File: config.mk
export PLATFORM = asap7
export DESIGN_NAME = xmit_phy_deframer
export DESIGN_NICKNAME = d
export VERILOG_FILES = /design/src/rtl/xmit_phy_pkg.sv /design/src/rtl/xmit_ifg_timer.sv /design/src/rtl/xmit_phy_deframer.sv
export SDC_FILE = /design/constraint.sdc
export NUM_CORES = 1
export LEC_CHECK = 0
export ABC_AREA = 1
export BUFFER_PORTS_ARGS = -buffer_cell BUFx3_ASAP7_75t_R
export CAP_MARGIN = 20
export CORE_MARGIN = 2
export CORE_UTILIZATION = 63
export CORNER = TC
export CTS_CLUSTER_DIAMETER = 15
export DETAILED_ROUTE_END_ITERATION = 8
export GPL_ROUTABILITY_DRIVEN = 1
export PLACE_DENSITY_LB_ADDON = 0.05
export SYNTH_ARGS = -nofsm -noshare
export SYNTH_HDL_FRONTEND = slang
export SYNTH_HIERARCHICAL = 1
export SYNTH_MINIMUM_KEEP_SIZE = 0
export SYNTH_SLANG_ARGS = --single-unit
File: constraint.sdc
# times in ps, capacitances in fF
create_clock -name clk_phy -period 376 [get_ports clk_phy]
set_input_delay 75.2 -clock clk_phy [delete_from_list [all_inputs] [get_ports clk_phy]]
set_output_delay 75.2 -clock clk_phy [all_outputs]
set_load 2 [all_outputs]
File: src/rtl/xmit_phy_pkg.sv
// Shared types and constants for the transmit-side PHY deframer.
package xmit_phy_pkg;

  // Deframer states: between frames, waiting for a low nibble, waiting for a high nibble
  typedef enum logic [1:0] {
    ST_IDLE = 2'd0,
    ST_LO   = 2'd1,
    ST_HI   = 2'd2
  } state_e;

  localparam int LEN_W_DEF   = 12;
  localparam int FRAME_CNT_W = 16;

endpackage

File: src/rtl/xmit_ifg_timer.sv
// Idle-gap counter between frames. The counter saturates at IFG_MIN, and gap_ok_o
// is high once that many idle cycles have been seen. It comes out of reset already
// saturated, so the first frame after reset never reports a gap violation.
module xmit_ifg_timer #(
  parameter int IFG_MIN = 12
) (
  input  logic clk_phy,
  input  logic reset_n,
  input  logic clr_i,
  input  logic en_i,
  output logic gap_ok_o
);

  localparam int CW = (IFG_MIN > 0) ? $clog2(IFG_MIN + 1) : 1;
  localparam logic [CW-1:0] SAT = CW'(IFG_MIN);

  logic [CW-1:0] cnt_q;
  logic [CW-1:0] cnt_d;

  // Next count: clear on frame end, otherwise count idle cycles up to saturation
  always_comb begin
    cnt_d = cnt_q;
    if (clr_i) begin
      cnt_d = '0;
    end else if (en_i && (cnt_q < SAT)) begin
      cnt_d = cnt_q + 1'b1;
    end
  end

  // Gap counter register; reset value means "gap already satisfied"
  always_ff @(posedge clk_phy or negedge reset_n) begin
    if (!reset_n) begin
      cnt_q <= SAT;
    end else begin
      cnt_q <= cnt_d;
    end
  end

  assign gap_ok_o = (cnt_q >= SAT);

endmodule

File: src/rtl/xmit_phy_deframer.sv
// Receive-side deframer for the 4-bit transmit PHY stream: rebuilds bytes
// (low nibble first), delimits frames on phy_tx_en, and reports length,
// error flags and a running frame count. All outputs are registered.
//
//   state   | meaning
//   --------+-----------------------------------------------------------
//   ST_IDLE | tx_en low between frames; idle-gap timer counting
//   ST_LO   | inside a frame, next nibble is a low half of a byte
//   ST_HI   | inside a frame, low half held, next nibble completes byte
module xmit_phy_deframer
  import xmit_phy_pkg::*;
#(
  parameter int LEN_W   = LEN_W_DEF,
  parameter int MIN_LEN = 4,
  parameter int MAX_LEN = 2047,
  parameter int IFG_MIN = 12
) (
  input  logic                   clk_phy,
  input  logic                   reset_n,
  input  logic [3:0]             phy_data_in,
  input  logic                   phy_tx_en,
  output logic [7:0]             m_byte,
  output logic                   m_byte_valid,
  output logic                   m_sof,
  output logic                   m_eof,
  output logic [LEN_W-1:0]       m_len,
  output logic                   m_err_odd,
  output logic                   m_err_len,
  output logic                   m_err_ifg,
  output logic [FRAME_CNT_W-1:0] m_frame_cnt
);

  state_e           state_q;
  logic [3:0]       lo_q;
  logic [LEN_W-1:0] len_q;
  logic [LEN_W-1:0] len_d;
  logic             ifg_err_q;
  logic             frame_end;
  logic             len_bad;
  logic             gap_ok;

  // A frame ends on the first low tx_en sample while inside a frame
  assign frame_end = (state_q != ST_IDLE) && !phy_tx_en;

  // Saturating byte count and legality of the final (saturated) length
  assign len_d   = (len_q == '1) ? len_q : len_q + 1'b1;
  assign len_bad = (len_q < LEN_W'(MIN_LEN)) || (len_q > LEN_W'(MAX_LEN));

  xmit_ifg_timer #(
    .IFG_MIN (IFG_MIN)
  ) u_ifg_timer (
    .clk_phy  (clk_phy),
    .reset_n  (reset_n),
    .clr_i    (frame_end),
    .en_i     ((state_q == ST_IDLE) && !phy_tx_en),
    .gap_ok_o (gap_ok)
  );

  // Deframer FSM with nibble latch, length counter and registered outputs
  always_ff @(posedge clk_phy or negedge reset_n) begin
    if (!reset_n) begin
      state_q      <= ST_IDLE;
      lo_q         <= '0;
      len_q        <= '0;
      ifg_err_q    <= 1'b0;
      m_byte       <= '0;
      m_byte_valid <= 1'b0;
      m_sof        <= 1'b0;
      m_eof        <= 1'b0;
      m_len        <= '0;
      m_err_odd    <= 1'b0;
      m_err_len    <= 1'b0;
      m_err_ifg    <= 1'b0;
      m_frame_cnt  <= '0;
    end else begin
      m_byte_valid <= 1'b0;
      m_sof        <= 1'b0;
      m_eof        <= 1'b0;
      m_err_odd    <= 1'b0;
      m_err_len    <= 1'b0;
      m_err_ifg    <= 1'b0;

      unique case (state_q)
        ST_IDLE: begin
          if (phy_tx_en) begin
            lo_q      <= phy_data_in;
            len_q     <= '0;
            ifg_err_q <= !gap_ok;
            state_q   <= ST_HI;
          end
        end
        ST_HI: begin
          if (phy_tx_en) begin
            m_byte       <= {phy_data_in, lo_q};
            m_byte_valid <= 1'b1;
            // length never returns to zero inside a frame, so zero marks the first byte
            m_sof        <= (len_q == '0);
            len_q        <= len_d;
            state_q      <= ST_LO;
          end
        end
        ST_LO: begin
          if (phy_tx_en) begin
            lo_q    <= phy_data_in;
            state_q <= ST_HI;
          end
        end
        default: state_q <= ST_IDLE;
      endcase

      // Frame termination: report and return to idle; a held half byte is dropped
      if (frame_end) begin
        m_eof       <= 1'b1;
        m_len       <= len_q;
        m_err_odd   <= (state_q == ST_HI);
        m_err_len   <= len_bad;
        m_err_ifg   <= ifg_err_q;
        m_frame_cnt <= m_frame_cnt + 1'b1;
        state_q     <= ST_IDLE;
      end
    end
  end

endmodule

---- After elaboration in Yosys (flattened, before gate mapping) ----
Index checks and enable logic that the tools add are counted.
operators by class
  add/subtract/negate cells ............... 3
  multiply operators ...................... 0
  divide/modulo/power cells ............... 0
  magnitude comparators ................... 4
  eq/ne operators ......................... 8
  shifts and indexed selects .............. 0
  muxes and demuxes ....................... 18
  bitwise operators ....................... 0
  reductions and logical operators ........ 17
operator list
  kind                   number
  $mux 12                3
  $pmux 12 s2            1
  $add 16x1->16 const B  1
  $add 12x1->12 const B  1
  $eq 12x12->1 const B   1
  $gt 12x11->1 const B   1
  $logic_not 12->1       1
  $lt 12x3->1 const B    1
  $mux 1                 8
  $mux 4                 2
  $reduce_and 2->1       4
  $mux 2                 3
  $ne 2x2->1 const B     3
  $reduce_bool 2->1      3
  $add 4x1->4 const B    1
  $ge 4x4->1 const B     1
  $lt 4x4->1 const B     1
  $pmux 2 s2             1
  $reduce_and 4->1       1
  $logic_and 1x1->1      3
  $ne 3x1->1 const B     1
  $ne 3x3->1 const B     1
  $eq 2x1->1 const B     1
  $eq 2x2->1 const B     1
  4 further kinds        5
word-level totals
  register bits ........................... 65
  latch bits .............................. 0
  RAM bits ................................ 0
  bits in read-only memories .............. 0
  bits of input ports ..................... 7
  word-level logic and storage cells ...... 64
  memories ................................ 0

---- Longest topological paths before layout ----
Gate-level depths: netlist of run 1.
  depth in word-level cells ............... 5
  mapped depth ............................ 8

---- Hierarchy ----
Netlist of run 1, hierarchy kept.
by module, submodules not included
  module             instances  cells an instance  area each (µm²)
  xmit_phy_deframer  1          323                45.912
  xmit_ifg_timer     1          25                 3.397

---- Worst setup path before layout of run 1 ----
No wires, ideal clock.
  path kind ............................... register to register
  start point ............................. register len_q[1]
  end point ............................... register len_q[3]
  arrival time ............................ 234.8 ps
  required time ........................... 348.2 ps
  slack ................................... 113.4 ps
  stages on the path, launching flop included .. 8
  cells stage by stage .................... DFFASRHQNx1 -> NOR2x2 -> NAND2x2 -> NOR3x2 -> AOI21x1 -> BUFx6f -> NAND2x2 -> OAI21x1
on the way
  longest elaborated chain between the ends .. 4
  elaborated cells on any way between the ends .. 7
RTL lines
  what                    RTL line                 text
  from (decl)             xmit_phy_deframer.sv:35  logic [LEN_W-1:0] len_q;
  from (signal assigned)  xmit_phy_deframer.sv:98  len_q <= len_d;
  $add 12x1->12           xmit_phy_deframer.sv:46  assign len_d = (len_q == '1) ? len_q : len_q + 1'b1;
  $mux 12                 xmit_phy_deframer.sv:46
  $mux 12                 xmit_phy_deframer.sv:93  if (phy_tx_en) begin
  $pmux 12 s2             xmit_phy_deframer.sv:83  unique case (state_q)
Parallel ways exist; a longest one is shown, timed or not. The select of a mux whose other input is x is not followed.
A chain may end at the register's enable or synchronous reset.

---- Worst setup path in the final report of run 1 ----
  start point ............................. register len_q[0]
  end point ............................... register len_q[9]
The elaborated chain is that of the path after synthesis.

==> metrics.yaml, run 1 <==
layout:
  nFillCells: 405
  n_antenna_cell: 0
  multi_input_area_sq_um: 20.8
  drive_gt1_frac: 0.217
  regArea_sq_um: 24.6
  area_growth_pct: 20.6
  fin_nets: 475
clocking:
  clk_pin_slew_ps: 32
  cts-htree-levels: 3
  root_buffer: "BUFx2"
  clkLatencyLatePin_ps: 63
  clock_path_buffers: 2
  postCtsSetupRepairBufs: 0
  numClockSinks: 65
  cts_buffers: 9
  cts_resized: 0
  cts_hold_buf: 0
  cts_tree: "built"
drt:
  wl_m3_um: 417
  route.m4.wl_um: 78
  vias: 3109
  first_pass_iters: 2
  drt_iter0_drc: 61
  drc: 0
  routed_wirelength_um: 842
  ant_nets: 0
  vias_per_cell: 5.81
  wl_per_cell_um: 1.57
  wl_m2_um: 313
timing:
  rsz0062_at_grt: "no"
  hold_viol_final: 0
  fmax_mhz: 3410
  fin_setup_tns_ps: 0
  min_period_over_period: 0.779
  min_period_ps: 293
  finalClockSkew_ps: 6.17
  final_max_slew_viol_count: 0
  finalSetupViolations: 0
  worstMarginPinSlew_ps: 175
  hold_ws_ps: 21.8
  worst_slack_ps: 83.1
  relSlewSlack: 0.453
place:
  dpl.hpwl_um: 675
  portBuffers: 48
  gp_congestion: 0.528
  place_ws_ps: 87.9
global_route:
  grt_max_degree: 52
  grt_pass1_wl_mm: 1.40
  grt_usage: 0.0650
  grt_pass1_vias: 2892
  overflow: 0
floorplan:
  row_count: 32
  initial_core_util: 0.652
  fp.dieArea_sq_um: 165
  die_height_um: 12.8
  core_sq_um: 75.6
  die-width_um: 12.8
  io_pins: 49
synth:
  ys_ff_latch: 65
  async_flop_share: 1.00
  netlist_instances: 348
  yosys_warnings: 33
  synthFlopType: "DFFASRHQNx1"
  syn_area_per_cell_sq_um: 0.142
  yosysTopAreaCellShare: 0.500
  yosys.area.top_type: "DFFASRHQNx1"
  synthTopCellsByCount: "DFFASRHQNx1 (65), INVx1 (65), NOR2x1 (64)"
  synthTopCellsByArea: "DFFASRHQNx1 (50%), NOR2x1 (11%), INVx1 (5.8%)"
  synth_area_sq_um: 49.3
  synth_seq_area_share: 0.500
  ys_types: 27
worst_setup_path:
  cp_common_cell: "AOI21x1"
  cp_max_fo: 11
  r2r-end: "len_q[9]"
  max_stage_delay_ps: 83
  reg2reg_slack_ps: 83
  critPathSlowestCell: "DFFASRHQNx1"
  critPathArrivalTime_ps: 349
  cp_data_required_time_ps: 432
  startpoint_type: "register"
  reg2regPathDepth: 6
  cp-end-kind: "register"
  path_cells: "NOR2x2 > NAND2x2 > NOR3x2 > AOI21x1 > BUFx3 > AOI21x1"
  timing.rr.start: "len_q[0]"
  endpoint: "len_q[9]"
  cp-startpoint: "len_q[0]"
  critPathKind: "register to register"
power_and_ir_drop:
  power.leakage_nw: 40.3
  peakVddDrop_mv: 2.72
  powerDensity_mw_per_mm2: 8320
status:
  status: "completed"
run:
  max-cap-violations: 0
worst_hold_path:
  hold_class: "primary input to register"
==> worst max-delay path, delay by kind of cell (launching register included) <==
| family | cells | cell delay [ps] |
|---|---|---|
| DFF | 1 | 83 |
| buffers and inverters | 1 | 43 |
| and+or+nand+nor | 3 | 83 |
| AOI/OAI and AO/OA | 2 | 76 |
==> routing by layer <==
layer  up-vias  track usage  part of all wire
M1        1228            -                 -
M2        1672        0.145              0.37
M3         171        0.132              0.50
M4          38       0.0185             0.093
M5           0       0.0202             0.038
M6           0            0                 0
M7           -            0                 0
==> registers in the layout (all words and copies together) (netlist names) <==
name,cells
m_eof,1
m_len,12
state_q,2
m_byte,8
m_byte_valid,1
ifg_err_q,1
m_err_odd,1
m_err_ifg,1
m_sof,1
m_err_len,1
u_ifg_timer/cnt_q,4
lo_q,4
m_frame_cnt,16
len_q,12
==> how the worst min path moves through the flow <==
stage / from / to / slack [ps] / cells after the start
finish: phy_tx_en / m_err_odd / 22 / 2
global route: phy_tx_en / m_err_odd / 17 / 2
CTS: phy_tx_en / m_err_odd / 22 / 2
detailed placement: ifg_err_q / m_err_ifg / 61 / 1
global placement: ifg_err_q / m_err_ifg / 61 / 1
floorplan: reset_n / u_ifg_timer/cnt_q[2] / 49 / 0
==> per-stage QoR <==
stage | utilization | power [mW] | instances | instance area [sq um]
2_1_floorplan | - | 0.316 | 411 | 52.1
3_3_place_gp | 0.767 | 0.365 | 521 | 58.0
3_5_place_dp | 0.767 | 0.367 | 521 | 58.0
4_1_cts | 0.787 | 0.497 | 535 | 59.5
5_1_grt | 0.787 | 0.512 | 535 | 59.5
6_report | 0.787 | 0.495 | 535 | 59.5
==> cells by family after synthesis <==
| kind of cell | after synthesis | synth area share |
|---|---|---|
| other | 2 | 0.00177 |
| AOI/OAI and AO/OA | 66 | 0.139 |
| xor gates and xnor gates | 9 | 0.0293 |
| DFF | 65 | 0.500 |
| buffers and inverters | 77 | 0.0775 |
| and+or+nand+nor | 129 | 0.253 |
==> cell usage in the layout (no fill, tap or decap), drive strengths merged <==
master and instances:
INV 72, NOR2 69, DFFASRHQN 65, TIEHI 65, BUF 65, NAND2 32, AO21 28, AOI21 21
OAI21 14, XOR2 9, AND2 9, AND3 6, OR3 4, NAND3 4, OA21 3, OR4 2
NOR3 2, AND4 1
==> layout make-up <==
cell class | count | share of cell area
timing repair buffer | 52 | 0.0765
tie | 65 | 0.0478
clock buffer | 13 | 0.0238
clock inverter | 1 | 0.00147
multi-input combinational | 204 | 0.349
sequential | 65 | 0.414
inverter | 71 | 0.0554
tap | 64 | 0.0314
==> report_power, final <==
| part | internal [mW] | switching, mW | leakage [nW] |
|---|---|---|---|
| Clock | 0.0650 | 0.0698 | 1.81 |
| Combinational | 0.0681 | 0.0825 | 28.2 |
| Sequential | 0.183 | 0.0262 | 10.3 |
(Power assumes the default switching activity.)
==> inputs of run 2 (changes only) <==
- CORE_UTILIZATION: 63 -> 53
- clock period: 376 -> 240 ps (I/O delays scaled with it)
==> run 2 against run 1 <==
Effect of this change:
- total power increased by 66%
- highest routed layer unchanged
- sequential share of layout area decreased by 3.7 points
- critical path type unchanged
- non-clock buffer count increased by 56
- register-to-register slack got worse by 82 ps
- worst setup slack got worse by 82 ps
- clock-buffer cell count unchanged
- combinational power increased by 95%
- flip-flop and latch count unchanged
- sequential power increased by 53%
- global-route usage decreased by 0.25 points
- critical path depth unchanged
- fmax increased by 22%
- largest power group unchanged
==> metrics.yaml, run 2 (synthesis gave the netlist of run 1 again) <==
status:
  status: "completed"  # unchanged
worst_setup_path:
  path_cells: "INVx1 > NAND2x1 > BUFx6f > AO21x1 > AO21x1 > OAI21x1"  # was NOR2x2 > NAND2x2 > NOR3x2 > AOI21x1 > BUFx3 > AOI21x1
  critPathSlowestCell: "DFFASRHQNx1"  # unchanged
  critPathArrivalTime_ps: 281  # was 349 ps
  timing.rr.start: "state_q[1]"  # was len_q[0]
  r2r-end: "len_q[4]"  # was len_q[9]
  crit_buf_inv: 2  # was 1
  max_stage_delay_ps: 77  # was 83 ps
  cp-end-kind: "register"  # unchanged
  startpoint_type: "register"  # unchanged
  cp_common_cell: "AO21x1"  # was AOI21x1
  critPathKind: "register to register"  # unchanged
  cp_max_fo: 9  # was 11
  reg2regPathDepth: 6  # unchanged
  reg2reg_slack_ps: 0.7  # was 83 ps
  cp_data_required_time_ps: 282  # was 432 ps
  cp_top_family: "flip-flops"  # unchanged
drt:
  first_pass_iters: 2  # unchanged
  drc: 0  # unchanged
  drt_iter0_drc: 84  # was 61
  vias_per_cell: 5.69  # was 5.81
  routed_wirelength_um: 919  # was 842 um
  ant_nets: 0  # unchanged
  vias: 3406  # was 3109
  wl_per_cell_um: 1.53  # was 1.57 um
timing:
  worst_slack_ps: 0.661  # was 83.1 ps
  min_period_over_period: 0.997  # was 0.779
  hold_viol_final: 0  # unchanged
  rsz0062_at_grt: "yes"  # was no
  finalSetupViolations: 0  # unchanged
  min_period_ps: 239  # was 293 ps
  relSlewSlack: 0.767  # was 0.453
  final_max_slew_viol_count: 0  # unchanged
  fmax_mhz: 4180  # was 3410 MHz
  finalClockSkew_ps: 6.78  # was 6.17 ps
  worstMarginPinSlew_ps: 74.7  # was 175 ps
place:
  gp_congestion: 0.554  # was 0.528
  portBuffers: 48  # unchanged
  dpl.hpwl_um: 726  # was 675 um
  place_ws_ps: -1.79  # was 87.9 ps
floorplan:
  initial_core_util: 0.546  # was 0.652
  fp.dieArea_sq_um: 186  # was 165 sq um
  die-width_um: 13.6  # was 12.8 um
  die_height_um: 13.6  # was 12.8 um
  core_sq_um: 90.3  # was 75.6 sq um
  io_pins: 49  # unchanged
  row_count: 35  # was 32
layout:
  most-common-layout-cells: "BUFx3 (89), DFFASRHQNx1 (65), TIEHIx1 (65), NOR2x1 (63), INVx1 (60)"  # was INVx1 (65), DFFASRHQNx1 (65), TIEHIx1 (65), NOR2x1 (64), BUFx3 (52)
  n_antenna_cell: 0  # unchanged
  fin_nets: 531  # was 475
  drive_gt1_frac: 0.321  # was 0.217
  regArea_sq_um: 24.6  # unchanged
  largest_register_ff_count: 16  # unchanged
  final_common_cell: "BUFx3"
  nFillCells: 493  # was 405
  area_growth_pct: 32.5  # was 20.6%
  multi_input_area_sq_um: 21.0  # was 20.8 sq um
  largest_registers: "m_frame_cnt x16, len_q x12, m_len x12"  # unchanged
  final_util: 0.723  # was 0.787
  largest-register: "m_frame_cnt"  # unchanged
run:
  max-cap-violations: 0  # unchanged
power_and_ir_drop:
  powerDensity_mw_per_mm2: 12600  # was 8320 mW/mm^2
  peakVddDrop_mv: 5.56  # was 2.72 mV
  pwr-share-clk: 0.255  # was 0.273
  p_int_uw: 524  # was 316 uW
  p_seq_frac: 0.388  # was 0.423
  fin_total_pwr_uw: 822  # was 495 uW
  power.leakage_nw: 49.4  # was 40.3 nW
  sw_frac_of_total: 0.363  # was 0.361
  switchingPower_uw: 298  # was 179 uW
  comb_power_share: 0.357  # was 0.305
global_route:
  grt_pass1_vias: 3055  # was 2892
  grt_pass1_wl_mm: 1.50  # was 1.40 mm
  overflow: 0  # unchanged
  grt_usage: 0.0625  # was 0.0650
  grt_max_degree: 35  # was 52
worst_hold_path:
  min_from: "phy_tx_en"  # unchanged
  hold_class: "primary input to register"  # unchanged
  min_to: "m_err_odd"  # unchanged
  min_path_cells: 3  # was 2
clocking:
  clock_path_buffers: 2  # unchanged
  cts-htree-levels: 3  # unchanged
  cts_tree: "built"  # unchanged
  cts_buffers: 9  # unchanged
  clkLatencyLatePin_ps: 64  # was 63 ps
  numClockSinks: 65  # unchanged
  root_buffer: "BUFx2"  # unchanged
  clk_pin_slew_ps: 32  # about the same
==> run 2: stage by stage <==
| stage | instances | hold slack, ps | TNS (ps) | area (sq um) |
|---|---|---|---|---|
| after global routing | 599 | 6.72 | -37.5 | 65.3 |
| after floorplan | 411 | 21.3 | -55.3 | 52.2 |
| after CTS | 587 | 0.481 | -2.37 | 63.9 |
| final | 599 | 10.1 | 0 | 65.3 |
| after global placement | 559 | 51.7 | -0.142 | 61.3 |
| after detailed placement | 559 | 51.7 | -3.21 | 61.3 |
==> run 2: repair_timing <==
item,in CTS,in global routing
hold endpoints to repair,23,2
hold buffers,8,1
setup buffers,4,12
pin swaps,3,4
cloned,0,0
gates resized for setup,2,9
setup endpoints to repair,8,27
==> run 2: worst max-delay path by stage <==
stage,startpoint,end,cells past startpoint
3_3_place_gp,state_q[1],len_q[4],6
6_report,state_q[1],len_q[4],6
2_1_floorplan,len_q[1],len_q[3],7
4_1_cts,len_q[1],len_q[6],7
5_1_grt,state_q[1],len_q[3],6
3_5_place_dp,len_q[7],len_q[6],7
==> run 2: tightest hold or removal path, cell delays in order <==
cell,delay [ps]
BUFx2,14
BUFx3,19
NOR2x1,11
==> run 2: per-layer routing <==
metal / vias up / GRT usage / wire [um] / part of all wire
M2: 1863 / 0.148 / 364 / 0.40
M1: 1342 / - / - / -
M7: - / 0 / 0 / 0
M3: 163 / 0.122 / 449 / 0.49
M5: 0 / 0.0169 / 30 / 0.033
M6: 0 / 0 / 0 / 0
M4: 38 / 0.0195 / 74 / 0.081
==> run 2: layout make-up <==
cell class / count / share of cell area
clock inverter: 3 / 0.00402
tie: 65 / 0.0435
tap: 70 / 0.0313
clock buffer: 13 / 0.0196
timing repair buffer: 108 / 0.151
inverter: 71 / 0.0516
multi-input combinational: 204 / 0.322
sequential: 65 / 0.377
==> run 2: power groups by stage <==
stage          combinational, mW  sequential (mW)  clock [mW]
2_1_floorplan              0.164            0.331           0
3_3_place_gp               0.265            0.327           0
3_5_place_dp               0.267            0.328           0
4_1_cts                    0.281            0.318       0.214
5_1_grt                    0.310            0.322       0.223
6_report                   0.294            0.319       0.210
==> inputs of run 3 (changes only) <==
- BUFFER_PORTS_ARGS: -buffer_cell BUFx3_ASAP7_75t_R -> -buffer_cell BUFx2_ASAP7_75t_R
==> run 3 against run 2 <==
Effect of this change:
- clock power barely moved
- register-to-register slack got worse by 2 ps
- wire length fell by 1.3%
- the run now ends with negative setup slack unresolved
- worst hold slack got worse by 2.6 ps
- total power fell by 1.4%
- combinational power fell by 5%
- non-clock buffer count fell by 6
- largest power group unchanged
- first-iteration DRC count rose by 32%
- utilization fell by 1.1 points
- flip-flop and latch count did not move
- clock skew fell by 0.33 ps
==> metrics.yaml, run 3 (synthesis gave the netlist of run 1 again) <==
status:
  status: "finished, violations left"  # was completed
  violations: "negative setup slack"
clocking:
  clk_pin_slew_ps: 32  # about the same
  cts-htree-levels: 3  # unchanged
  root_buffer: "BUFx2"  # unchanged
  cts_buffers: 9  # unchanged
  numClockSinks: 65  # unchanged
  clock_path_buffers: 2  # unchanged
  cts_tree: "built"  # unchanged
  clkLatencyLatePin_ps: 63  # was 64 ps
drt:
  drt_iter0_drc: 111  # was 84
  wl_per_cell_um: 1.53  # about the same
  routed_wirelength_um: 907  # was 919 um
  vias: 3304  # was 3406
  first_pass_iters: 3  # was 2
  ant_nets: 0  # unchanged
  drc: 0  # unchanged
  vias_per_cell: 5.57  # was 5.69
worst_setup_path:
  critPathArrivalTime_ps: 286  # was 281 ps
  cp-end-kind: "register"  # unchanged
  path_cells: "NOR2x1 > NAND2x2 > NOR3x2 > AOI21x1 > BUFx6f > BUFx3 > AOI21x1"  # was INVx1 > NAND2x1 > BUFx6f > AO21x1 > AO21x1 > OAI21x1
  cp-startpoint: "len_q[6]"  # was state_q[1]
  crit_buf_inv: 2  # unchanged
  critPathKind: "register to register"  # unchanged
  critPathSlowestCell: "DFFASRHQNx1"  # unchanged
  cp_data_required_time_ps: 285  # was 282 ps
  max_stage_delay_ps: 74  # was 77 ps
  cp_top_family: "flip-flops"  # unchanged
  startpoint_type: "register"  # unchanged
  cp_common_cell: "AOI21x1"  # was AO21x1
  timing.rr.start: "len_q[6]"  # was state_q[1]
  cp_max_fo: 14  # was 9
timing:
  fmax_mhz: 4150  # was 4180 MHz
  worstMarginPinSlew_ps: 99.2  # was 74.7 ps
  hold_viol_final: 0  # unchanged
  min_period_ps: 241  # was 239 ps
  worst_slack_ps: -0.978  # was 0.661 ps
  final_max_slew_viol_count: 0  # unchanged
  finalClockSkew_ps: 6.45  # was 6.78 ps
  relSlewSlack: 0.690  # was 0.767
  min_period_over_period: 1.00  # was 0.997
  fin_setup_tns_ps: -0.978  # was 0 ps
  rsz0062_at_grt: "yes"  # unchanged
  finalSetupViolations: 1  # was 0
  hold_ws_ps: 7.49  # was 10.1 ps
power_and_ir_drop:
  power.leakage_nw: 46.9  # was 49.4 nW
  powerDensity_mw_per_mm2: 12600  # about the same
  peakVddDrop_mv: 4.69  # was 5.56 mV
place:
  dpl.hpwl_um: 698  # was 726 um
  place_ws_ps: -5.06  # was -1.79 ps
  postPlaceCellArea_sq_um: 60.2  # was 61.3 sq um
  portBuffers: 48  # unchanged
  gp_congestion: 0.543  # was 0.554
layout:
  fin_nets: 525  # was 531
  largest_registers: "m_frame_cnt x16, len_q x12, m_len x12"  # unchanged
  area_growth_pct: 30.4  # was 32.5%
  finalInstanceArea_sq_um: 64.3  # was 65.3 sq um
  final_util: 0.712  # was 0.723
  most-common-layout-cells: "DFFASRHQNx1 (65), TIEHIx1 (65), BUFx2 (64), NOR2x1 (63), INVx1 (58)"  # was BUFx3 (89), DFFASRHQNx1 (65), TIEHIx1 (65), NOR2x1 (63), INVx1 (60)
  drive_gt1_frac: 0.317  # was 0.321
  largest_register_ff_count: 16  # unchanged
  largest-register: "m_frame_cnt"  # unchanged
  n_antenna_cell: 0  # unchanged
global_route:
  grt_pass1_wl_mm: 1.43  # was 1.50 mm
  grt_max_degree: 28  # was 35
  grt_pass1_vias: 2971  # was 3055
  overflow: 0  # unchanged
  grt_usage: 0.0596  # was 0.0625
floorplan:
  initial_core_util: 0.546  # unchanged
  die-width_um: 13.6  # unchanged
  die_height_um: 13.6  # unchanged
  io_pins: 49  # unchanged
  fp.dieArea_sq_um: 186  # unchanged
  core_sq_um: 90.3  # unchanged
  row_count: 35  # unchanged
run:
  max-cap-violations: 0  # unchanged
worst_hold_path:
  hold_class: "primary input to async pin"  # was primary input to register
## run 3: cell type report
cell class              count  area [sq um]
repair buffers            102          8.81
fillers                   498          26.0
clock inverters             1        0.0729
tie cells                  65          2.84
well taps                  70          2.04
clock buffers              15          1.46
inverters                  71          3.41
multi-input cells         204          21.0
flip-flops and latches     65          24.6
## run 3: stage by stage
stage,power [mW],std cells
2_1_floorplan,0.495,411
3_3_place_gp,0.577,554
3_5_place_dp,0.579,554
4_1_cts,0.792,576
5_1_grt,0.842,593
6_report,0.811,593
## run 3: routing by layer
| layer | track usage | routed length [um] | up-vias |
|---|---|---|---|
| M1 | - | - | 1330 |
| M7 | 0 | 0 | - |
| M2 | 0.141 | 375 | 1809 |
| M3 | 0.115 | 444 | 128 |
| M5 | 0.0155 | 26 | 0 |
| M4 | 0.0193 | 59 | 37 |
| M6 | 0 | 0 | 0 |
## run 3: repair_timing
item                                   in CTS  in global routing
setup buffers                               4                 13
setup endpoints to repair                   5                 25
endpoints found under the hold margin      18                  8
pin swaps                                   2                  2
hold buffers                                2                  4
gates resized for setup                     1                 17
## run 3: path summary, 6_finish.rpt
check | endpoint | cells past startpoint | slack [ps]
setup / recovery | len_q[8] | 7 | -1
hold / removal | m_frame_cnt[13] | 2 | 7
setup reg to reg | len_q[8] | 7 | -1
hold reg to reg | m_err_ifg | 1 | 55
max in group asynchronous | m_sof | 3 | 140
min in group clk_phy | m_err_odd | 3 | 15
## run 3: report_power, final
part           total (mW)  internal (mW)  leakage (nW)  switching [mW]
Combinational       0.280          0.132          34.9           0.148
Clock               0.212         0.0997          1.75           0.112
Sequential          0.319          0.286          10.3          0.0325
## run 3: worst register-to-register path, stage by stage (launching register included)
cell,delay [ps]
DFFASRHQNx1,74
NOR2x1,26
NAND2x2,21
NOR3x2,21
AOI21x1,16
BUFx6f,26
BUFx3,29
AOI21x1,13
